Note: the PDK is modified. The flow below ran on ASAP7 with modified .lib files, in which the cells' delays, pin capacitances and power were randomly rescaled. The results are therefore not those of the original ASAP7. The other PDK files (.lef, .gds, wire RC) are unchanged.

[config.mk]
export PLATFORM = asap7
export DESIGN_NAME = multi_digit_view
export DESIGN_NICKNAME = d
export VERILOG_FILES = /design/src/rtl/multi_digit_view.sv
export SDC_FILE = /design/constraint.sdc
export NUM_CORES = 1
export LEC_CHECK = 0
export BUFFER_PORTS_ARGS = -buffer_cell BUFx2_ASAP7_75t_R
export CAP_MARGIN = 20
export CORE_MARGIN = 1
export CORE_UTILIZATION = 60
export CORNER = TC
export CTS_CLUSTER_SIZE = 30
export DETAILED_ROUTE_END_ITERATION = 10
export PLACE_DENSITY = 0.87
export SYNTH_ARGS = -nofsm -noshare
export SYNTH_HDL_FRONTEND = slang
export SYNTH_SLANG_ARGS = --single-unit
export TC_NLDM_LIB_FILES = /design/modified/asap7sc7p5t_AO_RVT_TT_nldm_211120.lib /design/modified/asap7sc7p5t_INVBUF_RVT_TT_nldm_220122.lib /design/modified/asap7sc7p5t_OA_RVT_TT_nldm_211120.lib /design/modified/asap7sc7p5t_SIMPLE_RVT_TT_nldm_211120.lib /design/modified/asap7sc7p5t_SEQ_RVT_TT_nldm_220123.lib
[constraint.sdc]
# times in ps, capacitances in fF
create_clock -name clk -period 409 [get_ports clk]
set_input_delay 81.8 -clock clk [delete_from_list [all_inputs] [get_ports clk]]
set_output_delay 81.8 -clock clk [all_outputs]
set_load 5 [all_outputs]
[src/rtl/multi_digit_view.sv]
// rtl/multi_digit_view.sv - multi-digit seven-segment driver for chained 74HC595 shift registers
// Optional DIGIT_VIEW_HEX_EN: decode values 10..15 as hex glyphs instead of blanks.
module multi_digit_view #(
  parameter int DIGITS  = 4,
  parameter int CLK_DIV = 2
) (
  input  logic                  clk,
  input  logic                  rst,
  input  logic                  write_en,
  input  logic [4*DIGITS-1:0]   data,
  input  logic [DIGITS-1:0]     dp,
  output logic                  ready,
  output logic                  done,
  output logic                  o_STCP,
  output logic                  o_SHCP,
  output logic                  o_DS
);

  localparam int NBITS = DIGITS * 8;
  localparam int BIT_W = $clog2(NBITS);
  localparam int DIV_W = $clog2(2 * CLK_DIV);
  localparam logic [BIT_W-1:0] LAST_BIT = BIT_W'(NBITS - 1);
  localparam logic [DIV_W-1:0] HALF_END = DIV_W'(CLK_DIV - 1);
  localparam logic [DIV_W-1:0] BIT_END  = DIV_W'(2 * CLK_DIV - 1);
  localparam logic [DIV_W-1:0] DONE_AT  = DIV_W'(2 * CLK_DIV - 2);

  typedef enum logic [1:0] {IDLE, LOAD, SHIFT, LATCH} state_t;

  state_t              state;
  logic [4*DIGITS-1:0] data_q;
  logic [DIGITS-1:0]   dp_q;
  logic [NBITS-1:0]    shreg;
  logic [NBITS-1:0]    decoded;
  logic [BIT_W-1:0]    bit_cnt;
  logic [DIV_W-1:0]    div_cnt;

  function automatic logic [7:0] seg_decode(input logic [3:0] v, input logic pt);
    logic [7:0] s;
    case (v)
      4'd0:  s = 8'b00010001;
      4'd1:  s = 8'b11010111;
      4'd2:  s = 8'b00110010;
      4'd3:  s = 8'b10010010;
      4'd4:  s = 8'b11010100;
      4'd5:  s = 8'b10011000;
      4'd6:  s = 8'b00011000;
      4'd7:  s = 8'b11010011;
      4'd8:  s = 8'b00010000;
      4'd9:  s = 8'b10010000;
`ifdef DIGIT_VIEW_HEX_EN
      4'd10: s = 8'b01010000;
      4'd11: s = 8'b00011100;
      4'd12: s = 8'b00111001;
      4'd13: s = 8'b00010110;
      4'd14: s = 8'b00111000;
      default: s = 8'b01111000;
`else
      default: s = 8'b11111111;
`endif
    endcase
    if (pt) s[4] = 1'b0;
    return s;
  endfunction

  // Digit DIGITS-1 lands in the top byte so it leaves the chain first.
  always_comb begin
    decoded = '0;
    for (int k = 0; k < DIGITS; k++) begin
      decoded[8*k +: 8] = seg_decode(data_q[4*k +: 4], dp_q[k]);
    end
  end

  always_ff @(posedge clk or posedge rst) begin
    if (rst) begin
      state   <= IDLE;
      data_q  <= '0;
      dp_q    <= '0;
      shreg   <= '0;
      bit_cnt <= '0;
      div_cnt <= '0;
      ready   <= 1'b1;
      done    <= 1'b0;
      o_STCP  <= 1'b0;
      o_SHCP  <= 1'b0;
      o_DS    <= 1'b0;
    end else begin
      case (state)
        IDLE: begin
          done <= 1'b0;
          if (write_en) begin
            data_q <= data;
            dp_q   <= dp;
            ready  <= 1'b0;
            state  <= LOAD;
          end
        end
        LOAD: begin
          shreg   <= decoded;
          o_DS    <= decoded[NBITS-1];
          o_SHCP  <= 1'b0;
          bit_cnt <= '0;
          div_cnt <= '0;
          state   <= SHIFT;
        end
        SHIFT: begin
          if (div_cnt == HALF_END) o_SHCP <= 1'b1;
          if (div_cnt == BIT_END) begin
            o_SHCP  <= 1'b0;
            div_cnt <= '0;
            if (bit_cnt == LAST_BIT) begin
              o_DS   <= 1'b0;
              o_STCP <= 1'b1;
              state  <= LATCH;
            end else begin
              bit_cnt <= bit_cnt + BIT_W'(1);
              shreg   <= {shreg[NBITS-2:0], 1'b0};
              o_DS    <= shreg[NBITS-2];
            end
          end else begin
            div_cnt <= div_cnt + DIV_W'(1);
          end
        end
        LATCH: begin
          if (div_cnt == HALF_END) o_STCP <= 1'b0;
          // done is registered, so raise it one cycle ahead of the final LATCH cycle
          if (div_cnt == DONE_AT) done <= 1'b1;
          if (div_cnt == BIT_END) begin
            div_cnt <= '0;
            done    <= 1'b0;
            ready   <= 1'b1;
            state   <= IDLE;
          end else begin
            div_cnt <= div_cnt + DIV_W'(1);
          end
        end
        default: state <= IDLE;
      endcase
    end
  end

endmodule

[asap7_excerpts/config.mk]
# Excerpt of asap7/config.mk
# A value set with ?= is a default, which the design's own settings replace.
export DONT_USE_CELLS          = *x1p*_ASAP7* *xp*_ASAP7*
export DONT_USE_CELLS          += SDF* ICG*
export PLACE_DENSITY ?= 0.60
export MIN_ROUTING_LAYER       ?= M2
export MIN_CLK_ROUTING_LAYER   ?= M4
export MAX_ROUTING_LAYER       ?= M7
[asap7_excerpts/tech.lef]
# Excerpt of asap7/lef/asap7_tech_1x_201209.lef
LAYER M1
  TYPE ROUTING ;
  DIRECTION VERTICAL ;
  PITCH 0.036 ;
  WIDTH 0.018 ;
END M1
LAYER M2
  TYPE ROUTING ;
  DIRECTION HORIZONTAL ;
  WIDTH 0.018 ;
  PITCH 0.045 0.036 ;
END M2
LAYER M3
  TYPE ROUTING ;
  DIRECTION VERTICAL ;
  PITCH 0.036 ;
  WIDTH 0.018 ;
END M3
LAYER M4
  TYPE ROUTING ;
  DIRECTION HORIZONTAL ;
  PITCH 0.048 ;
  WIDTH 0.024 ;
END M4
LAYER M5
  TYPE ROUTING ;
  DIRECTION VERTICAL ;
  PITCH 0.048 ;
  WIDTH 0.024 ;
END M5
LAYER M6
  TYPE ROUTING ;
  DIRECTION HORIZONTAL ;
  PITCH 0.064 ;
  WIDTH 0.032 ;
END M6
LAYER M7
  TYPE ROUTING ;
  DIRECTION VERTICAL ;
  PITCH 0.064 ;
  WIDTH 0.032 ;
  TYPE ROUTING ;
  DIRECTION VERTICAL ;
END M7
# Excerpt of asap7/lef/asap7sc7p5t_28_R_1x_220121a.lef
SITE asap7sc7p5t
  CLASS CORE ;
  SIZE 0.054 BY 0.270 ;
END asap7sc7p5t
[asap7_excerpts/setRC.tcl]
# Excerpt of asap7/setRC.tcl
# kohm/um and fF/um, for estimates until the routed wires are extracted.
set_layer_rc -layer M2 -resistance 4.62311E-02 -capacitance 1.84542E-01
set_layer_rc -layer M3 -resistance 3.63251E-02 -capacitance 1.53955E-01
set_layer_rc -layer M4 -resistance 2.03083E-02 -capacitance 1.89434E-01
set_layer_rc -layer M5 -resistance 1.93005E-02 -capacitance 1.71593E-01
set_layer_rc -layer M6 -resistance 1.18619E-02 -capacitance 1.76146E-01
set_layer_rc -layer M7 -resistance 1.25311E-02 -capacitance 1.47030E-01
set_wire_rc -signal -resistance 3.23151E-02 -capacitance 1.73323E-01
set_wire_rc -clock -resistance 5.13971E-02 -capacitance 1.44549E-01
[asap7_excerpts/modified/cells.lib]
/* Modified .lib (not the original ASAP7 values) */
/* An excerpt, not the whole library; the values are the modified ones that the flow read. Cells:
   for some kinds of gate, the type with the most instances after synthesis of the first run. Some
   cells of the worst setup path after synthesis of the first run are included. Some of that path's
   arcs have their delay table, with only the index points near the path's slews and loads. The
   other tables are samples, cut to their first index points. All files have the units and
   conditions of the first. Everything else is left out. */
/* /design/modified/asap7sc7p5t_AO_RVT_TT_nldm_211120.lib (modified) */
library (asap7sc7p5t_AO_RVT_TT_nldm_211120) {
  delay_model : table_lookup;
  capacitive_load_unit (1,ff);
  leakage_power_unit : "1pW";
  time_unit : "1ps";
  voltage_unit : "1V";
  input_threshold_pct_fall : 50;
  input_threshold_pct_rise : 50;
  nom_voltage : 0.7;
  output_threshold_pct_fall : 50;
  output_threshold_pct_rise : 50;
  slew_lower_threshold_pct_fall : 10;
  slew_lower_threshold_pct_rise : 10;
  slew_upper_threshold_pct_fall : 90;
  slew_upper_threshold_pct_rise : 90;
  lu_table_template (delay_template_7x7_x1) {
    variable_1 : input_net_transition;
    variable_2 : total_output_net_capacitance;
  }
  cell (AO21x1_ASAP7_75t_R) {
    area : 0.08748;
    leakage_power () {
      value : 132.253;
    }
    pin (Y) {
      direction : output;
      function : "(A1 * A2) + (B)";
      timing () {
        related_pin : "A1";
        timing_sense : positive_unate;
        timing_type : combinational;
        cell_rise (delay_template_7x7_x1) {
          index_1 ("5, 10, 20");
          index_2 ("0.72, 1.44, 2.88");
          values ( \
            "15.4822, 18.521, 24.0427", \
            "16.511, 19.5483, 25.0649", \
            "18.4006, 21.4412, 26.9691" \
          );
        }
      }
    }
    pin (A1) {
      direction : input;
      capacitance : 0.783995;
    }
    pin (A2) {
      direction : input;
      capacitance : 0.803728;
    }
    pin (B) {
      direction : input;
      capacitance : 0.804739;
    }
  }
}
/* /design/modified/asap7sc7p5t_INVBUF_RVT_TT_nldm_220122.lib (modified) */
library (asap7sc7p5t_INVBUF_RVT_TT_nldm_211120) {
  lu_table_template (delay_template_7x7_x1) {
    variable_1 : input_net_transition;
    variable_2 : total_output_net_capacitance;
  }
  cell (BUFx2_ASAP7_75t_R) {
    area : 0.0729;
    leakage_power () {
      value : 126.876;
    }
    pin (Y) {
      direction : output;
      function : "A";
      timing () {
        related_pin : "A";
        timing_sense : positive_unate;
        timing_type : combinational;
        cell_rise (delay_template_7x7_x1) {
          index_1 ("20, 40");
          index_2 ("2.88, 5.76, 11.52, 23.04");
          values ( \
            "16.5847, 20.4978, 27.9759, 42.846", \
            "20.176, 24.1299, 31.64, 46.4719" \
          );
        }
        cell_fall (delay_template_7x7_x1) {
          index_1 ("5, 10, 20");
          index_2 ("5.76, 11.52, 23.04");
          values ( \
            "17.4073, 23.6982, 35.9409", \
            "18.5173, 24.8084, 37.0736", \
            "20.8101, 27.1675, 39.4267" \
          );
        }
      }
    }
    pin (A) {
      direction : input;
      capacitance : 0.496879;
    }
  }
  cell (INVx1_ASAP7_75t_R) {
    area : 0.04374;
    leakage_power () {
      value : 30.1837;
    }
    pin (Y) {
      direction : output;
      function : "!A";
      timing () {
        related_pin : "A";
        timing_sense : negative_unate;
        timing_type : combinational;
        cell_fall (delay_template_7x7_x1) {
          index_1 ("5, 10, 20");
          index_2 ("2.88, 5.76");
          values ( \
            "12.1626, 20.854", \
            "13.7982, 22.4588", \
            "17.1136, 25.7582" \
          );
        }
      }
    }
    pin (A) {
      direction : input;
      capacitance : 0.613729;
    }
  }
  cell (INVx2_ASAP7_75t_R) {
    area : 0.05832;
    pin (Y) {
      direction : output;
      function : "!A";
      timing () {
        related_pin : "A";
        timing_sense : negative_unate;
        timing_type : combinational;
        cell_rise (delay_template_7x7_x1) {
          index_1 ("10, 20, 40");
          index_2 ("1.44, 2.88, 5.76");
          values ( \
            "7.6998, 10.4043, 15.7549", \
            "10.2958, 13.7819, 19.3259", \
            "13.8281, 18.6777, 25.8644" \
          );
        }
      }
    }
    pin (A) {
      direction : input;
      capacitance : 1.18088;
    }
  }
}
/* /design/modified/asap7sc7p5t_OA_RVT_TT_nldm_211120.lib (modified) */
library (asap7sc7p5t_OA_RVT_TT_nldm_211120) {
  lu_table_template (delay_template_7x7_x1) {
    variable_1 : input_net_transition;
    variable_2 : total_output_net_capacitance;
  }
  power_lut_template (power_template_7x7_x1) {
    variable_1 : input_transition_time;
    variable_2 : total_output_net_capacitance;
  }
  cell (OA21x2_ASAP7_75t_R) {
    area : 0.10206;
    leakage_power () {
      value : 179.6;
    }
    pin (Y) {
      direction : output;
      function : "(A1 * B) + (A2 * B)";
      timing () {
        related_pin : "A2";
        timing_sense : positive_unate;
        timing_type : combinational;
        cell_rise (delay_template_7x7_x1) {
          index_1 ("10, 20");
          index_2 ("1.44, 2.88");
          values ( \
            "17.7867, 20.7625", \
            "20.316, 23.319" \
          );
        }
      }
      internal_power () {
        related_pin : "B";
        when : "(!A1 * A2)";
        rise_power (power_template_7x7_x1) {
          index_1 ("5, 10, 20");
          index_2 ("1.44, 2.88, 5.76");
          values ( \
            "0.173348, 0.181725, 0.190224", \
            "0.169653, 0.177777, 0.186493", \
            "0.165476, 0.169238, 0.178704" \
          );
        }
      }
    }
    pin (A1) {
      direction : input;
      capacitance : 0.576871;
    }
    pin (A2) {
      direction : input;
      capacitance : 0.608287;
    }
    pin (B) {
      direction : input;
      capacitance : 0.59556;
    }
  }
}
/* /design/modified/asap7sc7p5t_SIMPLE_RVT_TT_nldm_211120.lib (modified) */
library (asap7sc7p5t_SIMPLE_RVT_TT_nldm_211120) {
  lu_table_template (delay_template_7x7_x1) {
    variable_1 : input_net_transition;
    variable_2 : total_output_net_capacitance;
  }
  power_lut_template (power_template_7x7_x1) {
    variable_1 : input_transition_time;
    variable_2 : total_output_net_capacitance;
  }
  cell (AND3x1_ASAP7_75t_R) {
    area : 0.08748;
    leakage_power () {
      value : 108.821;
    }
    pin (Y) {
      direction : output;
      function : "(A * B * C)";
      timing () {
        related_pin : "A";
        timing_sense : positive_unate;
        timing_type : combinational;
        cell_rise (delay_template_7x7_x1) {
          index_1 ("5, 10, 20");
          index_2 ("0.72, 1.44");
          values ( \
            "15.1132, 17.7231", \
            "16.0073, 18.6498", \
            "17.9849, 20.5514" \
          );
        }
      }
    }
    pin (A) {
      direction : input;
      capacitance : 0.778477;
    }
    pin (B) {
      direction : input;
      capacitance : 0.72998;
    }
    pin (C) {
      direction : input;
      capacitance : 0.729023;
    }
  }
  cell (NAND2x1_ASAP7_75t_R) {
    area : 0.08748;
    leakage_power () {
      value : 73.9008;
    }
    pin (Y) {
      direction : output;
      function : "(!A) + (!B)";
      timing () {
        related_pin : "A";
        timing_sense : negative_unate;
        timing_type : combinational;
        cell_rise (delay_template_7x7_x1) {
          index_1 ("5, 10, 20");
          index_2 ("0.72, 1.44, 2.88");
          values ( \
            "8.50922, 10.9399, 15.6807", \
            "9.91585, 12.4263, 17.1513", \
            "12.9156, 15.3787, 20.1622" \
          );
        }
      }
    }
    pin (A) {
      direction : input;
      capacitance : 0.950576;
    }
    pin (B) {
      direction : input;
      capacitance : 0.950718;
    }
  }
  cell (NOR2x1_ASAP7_75t_R) {
    area : 0.08748;
    leakage_power () {
      value : 65.6502;
    }
    pin (Y) {
      direction : output;
      function : "(!A * !B)";
      timing () {
        related_pin : "A";
        timing_sense : negative_unate;
        timing_type : combinational;
        cell_rise (delay_template_7x7_x1) {
          index_1 ("5, 10");
          index_2 ("0.72, 1.44");
          values ( \
            "10.6356, 13.8507", \
            "12.3586, 15.5991" \
          );
        }
      }
    }
    pin (A) {
      direction : input;
      capacitance : 1.29175;
    }
    pin (B) {
      direction : input;
      capacitance : 1.31216;
    }
  }
  cell (OR2x2_ASAP7_75t_R) {
    area : 0.08748;
    pin (Y) {
      direction : output;
      function : "(A) + (B)";
      timing () {
        related_pin : "A";
        timing_sense : positive_unate;
        timing_type : combinational;
        cell_fall (delay_template_7x7_x1) {
          index_1 ("10, 20, 40");
          index_2 ("1.44, 2.88, 5.76");
          values ( \
            "16.7732, 19.1012, 22.9705", \
            "18.5432, 20.8726, 24.7394", \
            "21.7035, 24.0526, 27.9618" \
          );
        }
      }
    }
    pin (A) {
      direction : input;
      capacitance : 0.506717;
    }
    pin (B) {
      direction : input;
      capacitance : 0.520764;
    }
  }
  cell (OR3x1_ASAP7_75t_R) {
    area : 0.08748;
    leakage_power () {
      value : 65.1991;
    }
    pin (Y) {
      direction : output;
      function : "(A) + (B) + (C)";
      internal_power () {
        related_pin : "C";
        rise_power (power_template_7x7_x1) {
          index_1 ("5, 10, 20");
          index_2 ("0.72, 1.44, 2.88");
          values ( \
            "0.112054, 0.116742, 0.120787", \
            "0.107923, 0.112524, 0.117303", \
            "0.103622, 0.10722, 0.111152" \
          );
        }
      }
    }
    pin (A) {
      direction : input;
      capacitance : 0.591509;
    }
    pin (B) {
      direction : input;
      capacitance : 0.553062;
    }
    pin (C) {
      direction : input;
      capacitance : 0.553348;
    }
  }
  cell (TIEHIx1_ASAP7_75t_R) {
    area : 0.04374;
    leakage_power () {
      value : 0.797918;
    }
    pin (H) {
      direction : output;
      function : "1";
    }
  }
  cell (XOR2x2_ASAP7_75t_R) {
    area : 0.16038;
    leakage_power () {
      value : 141.184;
    }
    pin (Y) {
      direction : output;
      function : "(A * !B) + (!A * B)";
      timing () {
        related_pin : "A";
        timing_sense : positive_unate;
        timing_type : combinational;
        when : "!B";
        cell_rise (delay_template_7x7_x1) {
          index_1 ("5, 10");
          index_2 ("1.44, 2.88, 5.76");
          values ( \
            "16.1261, 18.861, 23.5482", \
            "16.9706, 19.7037, 24.3908" \
          );
        }
      }
    }
    pin (A) {
      direction : input;
      capacitance : 1.26155;
    }
    pin (B) {
      direction : input;
      capacitance : 1.33168;
    }
  }
}
/* /design/modified/asap7sc7p5t_SEQ_RVT_TT_nldm_220123.lib (modified) */
library (asap7sc7p5t_SEQ_RVT_TT_nldm_220123) {
  lu_table_template (delay_template_7x7) {
    variable_1 : input_net_transition;
    variable_2 : total_output_net_capacitance;
  }
  power_lut_template (passive_power_template_7x1) {
    variable_1 : input_transition_time;
  }
  cell (DFFASRHQNx1_ASAP7_75t_R) {
    area : 0.37908;
    leakage_power () {
      value : 178.904;
    }
    pin (QN) {
      direction : output;
      function : "IQN";
      timing () {
        related_pin : "CLK";
        timing_sense : non_unate;
        timing_type : rising_edge;
        cell_rise (delay_template_7x7) {
          index_1 ("5, 10, 20");
          index_2 ("0.72, 1.44");
          values ( \
            "35.3873, 38.9661", \
            "36.5774, 40.155", \
            "38.8926, 42.4821" \
          );
        }
      }
    }
    pin (CLK) {
      direction : input;
      capacitance : 0.634172;
      internal_power () {
        when : "(!D * !RESETN * !SETN * !QN)";
        rise_power (passive_power_template_7x1) {
          index_1 ("5, 10");
          values ( \
            "0.293715, 0.290519" \
          );
        }
      }
    }
    pin (D) {
      direction : input;
      capacitance : 0.7695;
    }
    pin (RESETN) {
      direction : input;
      capacitance : 1.01351;
    }
    pin (SETN) {
      direction : input;
      capacitance : 1.47885;
    }
    ff (IQN,IQNN) {
      clear : "!SETN";
      clocked_on : "CLK";
      next_state : "!D";
      preset : "!RESETN";
    }
  }
}
The following results are with the modified .lib, not the original.
== Use of the excerpt's cells after synthesis of the first run ==
{| class="wikitable"
|+ Instances and area
! library cell !! count !! total area (µm²)
|-
| DFFASRHQNx1 || 65 || 24.640
|-
| OR3x1 || 47 || 4.112
|-
| INVx1 || 42 || 1.837
|-
| BUFx2 || 36 || 2.624
|-
| OA21x2 || 35 || 3.572
|-
| AO21x1 || 33 || 2.887
|-
| AND3x1 || 16 || 1.400
|-
| NAND2x1 || 12 || 1.050
|-
| NOR2x1 || 8 || 0.700
|-
| OR2x2 || 6 || 0.525
|-
| XOR2x2 || 2 || 0.321
|-
| INVx2 || 1 || 0.058
|-
| TIEHIx1 || 1 || 0.044
|-
| types not in the excerpt (26) || 109 || 14.172
|-
| total || 413 || 57.941
|}

== Worst setup path after synthesis of the first run, arc by arc ==
No wires, ideal clock.

* Kind: input-to-reg
* Input arrival: 81.8 ps

{| class="wikitable"
|+ Arc by arc
! library cell !! pins !! edge in and out !! slew at the input (ps) !! fanout !! load capacitance (fF) !! arc delay (ps)
|-
| INVx1 || A to Y || rise to fall || 0.0 || 9 || 4.87 || 16.6
|-
| OR2x2 || A to Y || fall to fall || 31.7 || 1 || 0.50 || 18.9
|-
| BUFx2 || A to Y || fall to fall || 5.8 || 8 || 6.48 || 18.4
|-
| INVx2 || A to Y || fall to rise || 16.9 || 8 || 4.75 || 16.3
|-
| BUFx2 || A to Y || rise to rise || 22.2 || 10 || 6.07 || 21.3
|-
| OA21x2 || A2 to Y || rise to rise || 19.7 || 1 || 0.77 || 18.9
|}

* Arrival: 192.0 ps
* Required time: 396.1 ps
* Setup slack: 204.0 ps

The following results are with the modified .lib, not the original.
==> impl_metrics.py, run 1 <==
metrics = {
    "status": {
        "status": "finished clean",
    },
    "setup_path": {
        "worst-setup-path-type": "reg2reg",
        "rr_startpoint": "state[0]$_DFFE_PP0P_",
        "reg2reg_slack_ps": 128,
        "critical_path.endpoint_type": "flip-flop",
        "worst_setup_path_startpoint": "state[0]$_DFFE_PP0P_",
        "path_max_fanout": 30,
        "worst_r2r_endpoint": "bit_cnt[0]$_DFFE_PP0P_",
        "arrival_ps": 313,
        "worstSetupEndpoint": "bit_cnt[0]$_DFFE_PP0P_",
        "crit_path_start_kind": "flip-flop",
        "timing.critical_path.required_ps": 441,
        "number_of_cell_instances_on_the_worst_register_to_register_path": 6,
    },
    "cts": {
        "clock_tree_from_tritoncts": "built",
        "worst_skew_pair.late_latency_ps": 42,
        "clk_root_buffer_cell": "BUFx2_ASAP7_75t_R",
        "cts_max_path_buffers": 2,
        "post_cts.resized_instances": 0,
        "cts.repair_timing.setup_buffer_count": 0,
        "cts_buffers": 9,
        "path_clk_slew_ps": 26,
        "tritoncts_num_sinks": 65,
        "htree_num_levels": 3,
        "cts_hold_repair.buffers": 0,
    },
    "yosys": {
        "ys_warn_count": 1,
        "synth_async_sr_flop_share_pct": 100,
        "post_synth_main_area_contributors": "DFFASRHQNx1_ASAP7_75t_R, OR3x1_ASAP7_75t_R, OA21x2_ASAP7_75t_R, AO21x1_ASAP7_75t_R, BUFx2_ASAP7_75t_R",
        "mappedNetlistArea_um2": 57.9,
        "synth_top_cell_by_area": "DFFASRHQNx1_ASAP7_75t_R",
        "syn-instance-count": 413,
        "dominantRegCellSynth": "DFFASRHQNx1_ASAP7_75t_R",
        "yosys.area.top_type_share_pct": 42.5,
        "synth_seq_area_share_pct": 42.5,
        "synth_seq_cells": 65,
        "post-synth-top-count-cell": "DFFASRHQNx1_ASAP7_75t_R",
        "yosysUniqueCellTypes": 39,
        "avgSynthCellArea_um2": 0.140,
        "ys_top_cells_by_count": "DFFASRHQNx1_ASAP7_75t_R, OR3x1_ASAP7_75t_R, INVx1_ASAP7_75t_R",
    },
    "power_and_ir_drop": {
        "static-leakage-power_uw": 0.0335,
        "ir_worst_vdd_v": 0.00579,
        "power-per-cell-area_nw_per_um2": 20400,
        "post-layout-total-power_uw": 1290,
    },
    "sta": {
        "final_critical_path_required_period_ps": 281,
        "final.setup_skew_ps": 5.13,
        "slew-limit-headroom_pct": 56.8,
        "fin_tns_setup_ps": 0,
        "worst_setup_margin_ps": 128,
        "final.period_utilization_pct": 68.6,
        "setup_viol": 0,
        "grt_setup_unrepaired": "false",
        "tightestPinTransition_ps": 138,
        "final_count_of_pins_violating_max_slew": 0,
        "fmaxAchievable_mhz": 3560,
        "hold_violations_final": 0,
        "worst_hold_slack_ps": 43.7,
    },
    "global_routing": {
        "via_count_of_the_first_global_routing_pass": 3763,
        "grt_max_degree": 46,
        "grt-ovfl-total": 0,
        "track_usage_pct": 10.1,
        "grt_pass1_wl_um": 1800,
    },
    "layout": {
        "design.final.nets": 504,
        "number_of_antenna_cells_inserted": 0,
        "area_delta_synth_final_pct": 8.93,
        "fillerInstances": 474,
        "ff_latch_area_um2": 24.6,
        "multi_input_comb_area_um2": 27.6,
        "drive_gt1_share_pct": 27.0,
    },
    "die": {
        "io_pins": 28,
        "effective_utilization_at_floorplan_pct": 61.0,
        "die_width_um": 11.8,
        "core_region_area_um2": 95.0,
        "dieArea_um2": 140,
        "die_h_um": 11.8,
        "fp-row-count": 36,
    },
    "placement": {
        "placement.setup.worst_slack_ps": 134,
        "buffer_ports.inserted": 27,
        "dp_hpwl_um": 752,
        "place_congestion": 0.575,
    },
    "drt": {
        "drtIter0Drc": 139,
        "m4_wirelength_um": 141,
        "wl_m2_um": 354,
        "finalWirelength_um": 1100,
        "drtAntennaViolNets": 0,
        "detailroute.wirelength.m3_um": 572,
        "vias_per_cell": 7.60,
        "route.vias.total": 4241,
        "drc": 0,
        "wl_per_cell_um": 1.97,
        "drtPass1Iterations": 4,
    },
    "run": {
        "number_of_max_cap_violations": 0,
    },
    "min_path": {
        "worstHoldPathType": "reg2reg",
        "worstHoldPathCells": 1,
    },
}
-- final cells by class --
cell class                 count  area share, %
sequential                    65           39.0
clock buffer                   9           1.04
timing repair buffer          36           4.46
inverter                      44           3.14
tie                           65           4.50
tap                           72           3.33
clock inverter                 7          0.693
multi-input combinational    260           43.8
-- per-layer routing --
metal	share of wire, %	vias to the layer above	GRT usage [%]
M1	-	1530	-
M2	32	2268	23.5
M3	52	395	20.8
M4	13	46	2.04
M5	2.6	2	2.89
M6	0	0	0
M7	0	-	0
-- cells by family (layout without fill, tap and decap cells) --
kind of cell,after synthesis,count (layout),share of synthesized area [%]
buffers and inverters,87,96,9.69
XOR/XNOR,3,3,0.830
other,1,65,0.0755
flip-flops,65,65,42.5
AND/OR/NAND/NOR,112,112,17.8
AO/OA/AOI/OAI,145,145,29.1
-- sequential cells by signal, indices dropped and copies added (netlist names) --
signal   cells
data_q      16
ready        1
shreg       31
o_DS         1
o_SHCP       1
o_STCP       1
state        2
dp_q         4
done         1
bit_cnt      5
div_cnt      2
-- worst max-delay path: stages (launching register included) --
cell	delay [ps]
DFFASRHQNx1_ASAP7_75t_R	40
BUFx3_ASAP7_75t_R	32
INVx1_ASAP7_75t_R	53
AND2x2_ASAP7_75t_R	30
NOR2x2_ASAP7_75t_R	50
BUFx3_ASAP7_75t_R	36
AO21x1_ASAP7_75t_R	23
-- where the power goes --
| group | leakage [uW] | switching (uW) | total [uW] | internal (uW) |
|---|---|---|---|---|
| clock | 0.000812 | 82.9 | 106 | 22.9 |
| combinational | 0.0255 | 385 | 710 | 325 |
| sequential | 0.00711 | 118 | 469 | 350 |
| total | 0.0335 | 587 | 1290 | 698 |
-- stage by stage --
step,cells,util (%),area (um^2)
CTS,558,66.4,63.1
floorplan,477,-,60.7
global route,558,66.4,63.1
global placement,542,65.3,62.0
detailed placement,542,65.3,62.0
finish,558,66.4,63.1
-- how the worst min path moves through the flow --
stage | endpoint | slack, ps | start
3_3_place_gp | shreg[3]$_DFFE_PP0P_ | 44 | shreg[3]$_DFFE_PP0P_
3_5_place_dp | shreg[6]$_DFFE_PP0P_ | 45 | shreg[6]$_DFFE_PP0P_
6_report | shreg[29]$_DFFE_PP0P_ | 44 | shreg[29]$_DFFE_PP0P_
5_1_grt | shreg[6]$_DFFE_PP0P_ | 45 | shreg[6]$_DFFE_PP0P_
2_1_floorplan | shreg[3]$_DFFE_PP0P_ | 39 | shreg[3]$_DFFE_PP0P_
4_1_cts | shreg[29]$_DFFE_PP0P_ | 44 | shreg[29]$_DFFE_PP0P_
-- layout by cell type (no fill, tap or decap), drive strengths merged, types with 13 or more instances in the layout --
cell type / instances
AND3: 16
AO21: 34
AO32: 13
BUF: 45
DFFASRHQN: 65
INV: 51
OA21: 35
OAI21: 20
OR3: 47
TIEHI: 65
(Power assumes the default switching activity.)
==> inputs of run 2 (changes only) <==
CORE_UTILIZATION = 55   (was 60)
PLACE_DENSITY = 0.84   (was 0.87)
clock period = 230 ps   (was 409 ps; I/O delays follow)
The following results are with the modified .lib, not the original.
==> run 2 against run 1 <==
Clock skew fell by 0.16 ps. Fmax grew 33%. Utilization shrank 3.0 points. Critical path type unchanged. Critical endpoint is now shreg[2]$_DFFE_PP0P_.
==> impl_metrics.py, run 2 (synthesis gave the netlist of run 1 again) <==
metrics = {
    "status": {
        "status": "finished clean",
    },
    "setup_path": {
        "sum_of_buffers_and_inverters_on_the_critical_path": 0,
        "reg2reg_slack_ps": 20,
        "worst_setup_path_startpoint": "bit_cnt[1]$_DFFE_PP0P_",
        "number_of_cell_instances_on_the_worst_register_to_register_path": 4,
        "timing.critical_path.cells": "OR5x1, AND4x2, NOR2x2, OA31x2",
        "crit_path_start_kind": "flip-flop",
        "critical_path.endpoint_type": "flip-flop",
        "worstSetupEndpoint": "shreg[2]$_DFFE_PP0P_",
        "crit_path_top_delay_cell": "DFFASRHQNx1_ASAP7_75t_R",
        "rr_startpoint": "bit_cnt[1]$_DFFE_PP0P_",
        "critical_path.max_stage_delay_ps": 55,
        "path_max_fanout": 14,
        "worstSetupPathDepth": 4,
        "worst-setup-path-type": "reg2reg",
        "critPathTopFamily": "simple AND/OR/NAND/NOR gates",
        "arrival_ps": 240,
        "worst_r2r_endpoint": "shreg[2]$_DFFE_PP0P_",
        "timing.critical_path.required_ps": 259,
    },
    "cts": {
        "path_clk_slew_ps": 28,
        "htree_num_levels": 3,
        "worst_skew_pair.late_latency_ps": 42,
        "tritoncts_num_sinks": 65,
        "cts_max_path_buffers": 2,
        "clk_root_buffer_cell": "BUFx2_ASAP7_75t_R",
        "post_cts.resized_instances": 0,
        "cts_hold_repair.buffers": 0,
        "clock_tree_from_tritoncts": "built",
        "cts_buffers": 9,
        "cts.repair_timing.setup_buffer_count": 0,
    },
    "global_routing": {
        "global_route.peak_usage_layer": "M3",
        "global_route.usage.m2_pct": 20.6,
        "m3_usage_pct": 21.2,
        "grt_pass1_wl_um": 1860,
        "grt-ovfl-total": 0,
        "grt_max_degree": 39,
        "grtUsagem4_pct": 2.14,
        "track_usage_pct": 9.58,
        "via_count_of_the_first_global_routing_pass": 3932,
    },
    "sta": {
        "grt_setup_unrepaired": "false",
        "worst_hold_slack_ps": 12.2,
        "final.setup_skew_ps": 4.97,
        "final.period_utilization_pct": 91.5,
        "final_critical_path_required_period_ps": 210,
        "fin_tns_setup_ps": 0,
        "tightestPinTransition_ps": 89.1,
        "final_count_of_pins_violating_max_slew": 0,
        "fmaxAchievable_mhz": 4750,
        "slew-limit-headroom_pct": 72.2,
        "hold_violations_final": 0,
        "setup_viol": 0,
    },
    "layout": {
        "largestRegisters": "shreg x31, data_q x16, bit_cnt x5",
        "largest-register": "shreg",
        "final_cell_mix": "DFFASRHQNx1_ASAP7_75t_R, TIEHIx1_ASAP7_75t_R, OR3x1_ASAP7_75t_R, INVx1_ASAP7_75t_R, BUFx2_ASAP7_75t_R",
        "drive_gt1_share_pct": 29.1,
        "finish.instance_area_um2": 64.7,
        "number_of_antenna_cells_inserted": 0,
        "area_delta_synth_final_pct": 11.6,
        "design.final.nets": 518,
        "fillerInstances": 512,
        "finish.utilization_pct": 63.4,
        "largest_register_ffs": 31,
    },
    "min_path": {
        "worstHoldPathType": "in2async",
    },
    "power_and_ir_drop": {
        "static-leakage-power_uw": 0.0357,
        "power_switching_uw": 1060,
        "power.share.sequential_pct": 34.5,
        "post-layout-total-power_uw": 2340,
        "power-per-cell-area_nw_per_um2": 36100,
        "combinationalPowerShare_pct": 57.5,
        "share_of_total_power_in_the_clock_network_pct": 8.0,
        "internal-power_uw": 1280,
        "sw_frac_of_total_pct": 45.2,
        "ir_worst_vdd_v": 0.00906,
    },
    "drt": {
        "route.vias.total": 4235,
        "wl_per_cell_um": 1.98,
        "vias_per_cell": 7.39,
        "finalWirelength_um": 1140,
        "drc": 0,
        "drtIter0Drc": 121,
        "drtAntennaViolNets": 0,
        "drtPass1Iterations": 4,
    },
    "die": {
        "effective_utilization_at_floorplan_pct": 56.8,
        "core_region_area_um2": 102,
        "fp-row-count": 37,
        "die_width_um": 12.3,
        "io_pins": 28,
        "die_h_um": 12.3,
        "dieArea_um2": 150,
    },
    "placement": {
        "dp_hpwl_um": 790,
        "place_area_um2": 63.6,
        "place_congestion": 0.540,
        "buffer_ports.inserted": 27,
    },
    "run": {
        "number_of_max_cap_violations": 0,
    },
}
==> run 2: cell types whose count changed in the layout (fill, tap and decap cells not counted), sizes merged <==
cell,change
INV,-1
BUF,+14
==> run 2: area by class of cell <==
type	instances	area, um^2	area share (%)
Clock buffer	9	0.656	1.01
Tap cell	74	2.16	3.34
Tie cell	65	2.84	4.40
Inverter	44	1.98	3.07
Timing Repair Buffer	50	4.33	6.70
Clock inverter	6	0.408	0.631
Sequential cell	65	24.6	38.1
Multi-Input combinational cell	260	27.6	42.8
==> run 2: worst min path at each step <==
stage / from / endpoint / slack (ps) / depth (start not counted)
after global placement: shreg[3]$_DFFE_PP0P_ / shreg[3]$_DFFE_PP0P_ / 41 / 1
after detailed placement: shreg[6]$_DFFE_PP0P_ / shreg[6]$_DFFE_PP0P_ / 41 / 1
after CTS: rst / data_q[6]$_DFFE_PP0P_ / 12 / 2
after global routing: rst / data_q[6]$_DFFE_PP0P_ / 10 / 2
after floorplan: shreg[3]$_DFFE_PP0P_ / shreg[3]$_DFFE_PP0P_ / 39 / 1
final: rst / shreg[9]$_DFFE_PP0P_ / 12 / 2
==> run 2: power groups by stage <==
stage,Combinational [uW],Clock (uW),Sequential [uW]
after global routing,1390,199,815
after floorplan,1310,0,719
final,1340,188,805
after global placement,1310,0,809
after detailed placement,1330,0,813
after CTS,1340,188,803
==> run 2: layer usage <==
layer | vias to the layer above | routed length, um | share of wire, %
M5 | 0 | 26 | 2.3
M6 | 0 | 0 | 0
M4 | 36 | 125 | 11
M2 | 2310 | 367 | 32
M7 | - | 0 | 0
M1 | 1557 | - | -
M3 | 332 | 616 | 54
==> run 2: stage by stage <==
stage / instances / worst slack, ps
floorplan: 477 / 36.0
global placement: 558 / 28.6
global route: 573 / 16.5
detailed placement: 558 / 23.3
finish: 573 / 19.5
CTS: 573 / 20.5
==> inputs of run 3 (changes only) <==
CORE_ASPECT_RATIO = 1.1   (was default)
clock period = 180 ps   (was 230 ps; I/O delays follow)
The following results are with the modified .lib, not the original.
==> run 3 against run 2 <==
The flow now finishes with violations (negative setup slack). Clock power rose by 24%. Combinational power grew 43%. Non-clock buffer count up 30. Global-route usage is 0.14 points higher. Critical path depth increased by 1. Register-to-register slack worse by 22 ps. First-iteration DRC count increased by 14%. Clock skew decreased by 0.86 ps. Count of clock-buffer cells in the layout stayed put. Final area is 5.2% higher. Final cell count is 5.9% higher. Via count rose by 3.8%. Critical path type unchanged. Critical endpoint is now shreg[25]$_DFFE_PP0P_.
==> impl_metrics.py, run 3 (synthesis gave the netlist of run 1 again) <==
metrics = {
    "drt": {
        "drtPass1Iterations": 4,
        "drtAntennaViolNets": 0,
        "vias_per_cell": 7.24,
        "drc": 0,
        "finalWirelength_um": 1160,
        "wl_per_cell_um": 1.91,
        "route.vias.total": 4394,
        "drtIter0Drc": 138,
    },
    "sta": {
        "final_count_of_pins_violating_max_slew": 0,
        "fin_tns_setup_ps": -8.32,
        "final.setup_skew_ps": 4.11,
        "hold_violations_final": 0,
        "slew-limit-headroom_pct": 81.6,
        "tightestPinTransition_ps": 58.9,
        "final.period_utilization_pct": 101,
        "setup_viol": 6,
        "final_critical_path_required_period_ps": 182,
        "fmaxAchievable_mhz": 5490,
        "grt_setup_unrepaired": "true",
        "worst_setup_margin_ps": -2.21,
    },
    "power_and_ir_drop": {
        "ir_worst_vdd_v": 0.0120,
        "power-per-cell-area_nw_per_um2": 45800,
        "static-leakage-power_uw": 0.0406,
    },
    "cts": {
        "clock_tree_from_tritoncts": "built",
        "worst_skew_pair.late_latency_ps": 41,
        "cts_buffers": 9,
        "cts_max_path_buffers": 2,
        "path_clk_slew_ps": 26,
        "clk_root_buffer_cell": "BUFx2_ASAP7_75t_R",
        "htree_num_levels": 3,
        "tritoncts_num_sinks": 65,
    },
    "setup_path": {
        "worst-setup-path-type": "reg2reg",
        "critical_path.max_stage_delay_ps": 52,
        "arrival_ps": 211,
        "crit_path_top_delay_cell": "DFFASRHQNx1_ASAP7_75t_R",
        "timing.critical_path.cells": "NOR2x2, AND4x2, BUFx6f, OR2x2, AO31x2",
        "critical_path.endpoint_type": "flip-flop",
        "crit_path_start_kind": "flip-flop",
        "path_max_fanout": 17,
        "timing.critical_path.required_ps": 209,
    },
    "placement": {
        "place_area_um2": 66.4,
        "placedCellCount": 587,
        "place_congestion": 0.560,
        "dp_hpwl_um": 851,
        "buffer_ports.inserted": 27,
    },
    "layout": {
        "finish.instance_area_um2": 68.0,
        "largestRegisters": "shreg x31, data_q x16, bit_cnt x5",
        "instances_no_fill": 607,
        "largest_register_ffs": 31,
        "final_cell_mix": "DFFASRHQNx1_ASAP7_75t_R, TIEHIx1_ASAP7_75t_R, OR3x1_ASAP7_75t_R, BUFx3_ASAP7_75t_R, INVx1_ASAP7_75t_R",
        "design.final.nets": 548,
        "area_delta_synth_final_pct": 17.4,
        "fillerInstances": 522,
        "largest-register": "shreg",
        "number_of_antenna_cells_inserted": 0,
        "drive_gt1_share_pct": 33.8,
    },
    "global_routing": {
        "grt-ovfl-total": 0,
        "track_usage_pct": 9.72,
        "via_count_of_the_first_global_routing_pass": 3981,
        "grt_pass1_wl_um": 1880,
        "grt_max_degree": 33,
    },
    "die": {
        "core_region_area_um2": 102,
        "die_h_um": 12.8,
        "die_width_um": 11.8,
        "fp-row-count": 39,
        "io_pins": 28,
        "dieArea_um2": 150,
        "effective_utilization_at_floorplan_pct": 56.6,
    },
    "run": {
        "number_of_max_cap_violations": 0,
    },
    "min_path": {
        "worstHoldPathType": "in2async",
    },
    "status": {
        "status": "finished with violations",
        "violations": "negative setup slack",
    },
}
==> run 3: changes by cell type in the layout (fill, tap and decap cells not counted), sizes merged <==
| cell | delta |
|---|---|
| BUF | +30 |
==> run 3: through the flow <==
stage / total power (uW) / utilization, % / hold WS (ps) / setup WS [ps]
after floorplan: 2610 / - / 39.3 / -8.22
after global placement: 2840 / 64.9 / 41.1 / 5.01
after detailed placement: 2860 / 64.9 / 40.7 / 2.31
after CTS: 3090 / 65.9 / 3.86 / -0.812
after global routing: 3220 / 66.5 / 3.92 / -5.61
final: 3120 / 66.5 / 5.45 / -2.21
==> run 3: layout make-up <==
class	instances	area, um^2	area share (%)
Multi-Input combinational cell	260	27.9	41.0
Timing Repair Buffer	80	7.33	10.8
Clock buffer	9	0.656	0.964
Inverter	44	2.00	2.94
Tie cell	65	2.84	4.18
Sequential cell	65	24.6	36.2
Tap cell	78	2.27	3.34
Clock inverter	6	0.394	0.579
==> run 3: what timing repair did <==
item | in CTS | in global routing
setup buffers | 0 | 5
pin swaps | 1 | 4
setup endpoints to repair | 2 | 29
resized for setup | 0 | 3
gates cloned | 0 | 0
hold buffers | 0 | 0
==> run 3: worst paths after layout <==
check,to,start,cells after the start,slack [ps]
min in group clk,data_q[11]$_DFFE_PP0P_,data[11],2,11
worst min-delay path,shreg[22]$_DFFE_PP0P_,rst,2,5
worst min register to register,shreg[3]$_DFFE_PP0P_,shreg[3]$_DFFE_PP0P_,1,41
worst max-delay path,shreg[25]$_DFFE_PP0P_,div_cnt[1]$_DFFE_PP0P_,5,-2
max in group asynchronous,o_STCP$_DFFE_PP0P_,rst,3,120
worst max register to register,shreg[25]$_DFFE_PP0P_,div_cnt[1]$_DFFE_PP0P_,5,-2
==> run 3: power by group <==
part	switching [uW]	internal (uW)
registers	168	796
logic	1040	884
clock network	183	50.3
==> run 3: critical path: cells and delay by family, from the launching register on <==
kind | cells | cell delay [ps]
buf+inv | 1 | 19
flops | 1 | 52
simple gates | 3 | 74
compound gates | 1 | 21
==> run 3: routing by layer <==
| metal | track usage, % | wire length [um] |
|---|---|---|
| M6 | 0 | 0 |
| M2 | 21.4 | 376 |
| M5 | 3.38 | 33 |
| M3 | 20.8 | 623 |
| M4 | 1.91 | 124 |
| M7 | 0 | 0 |
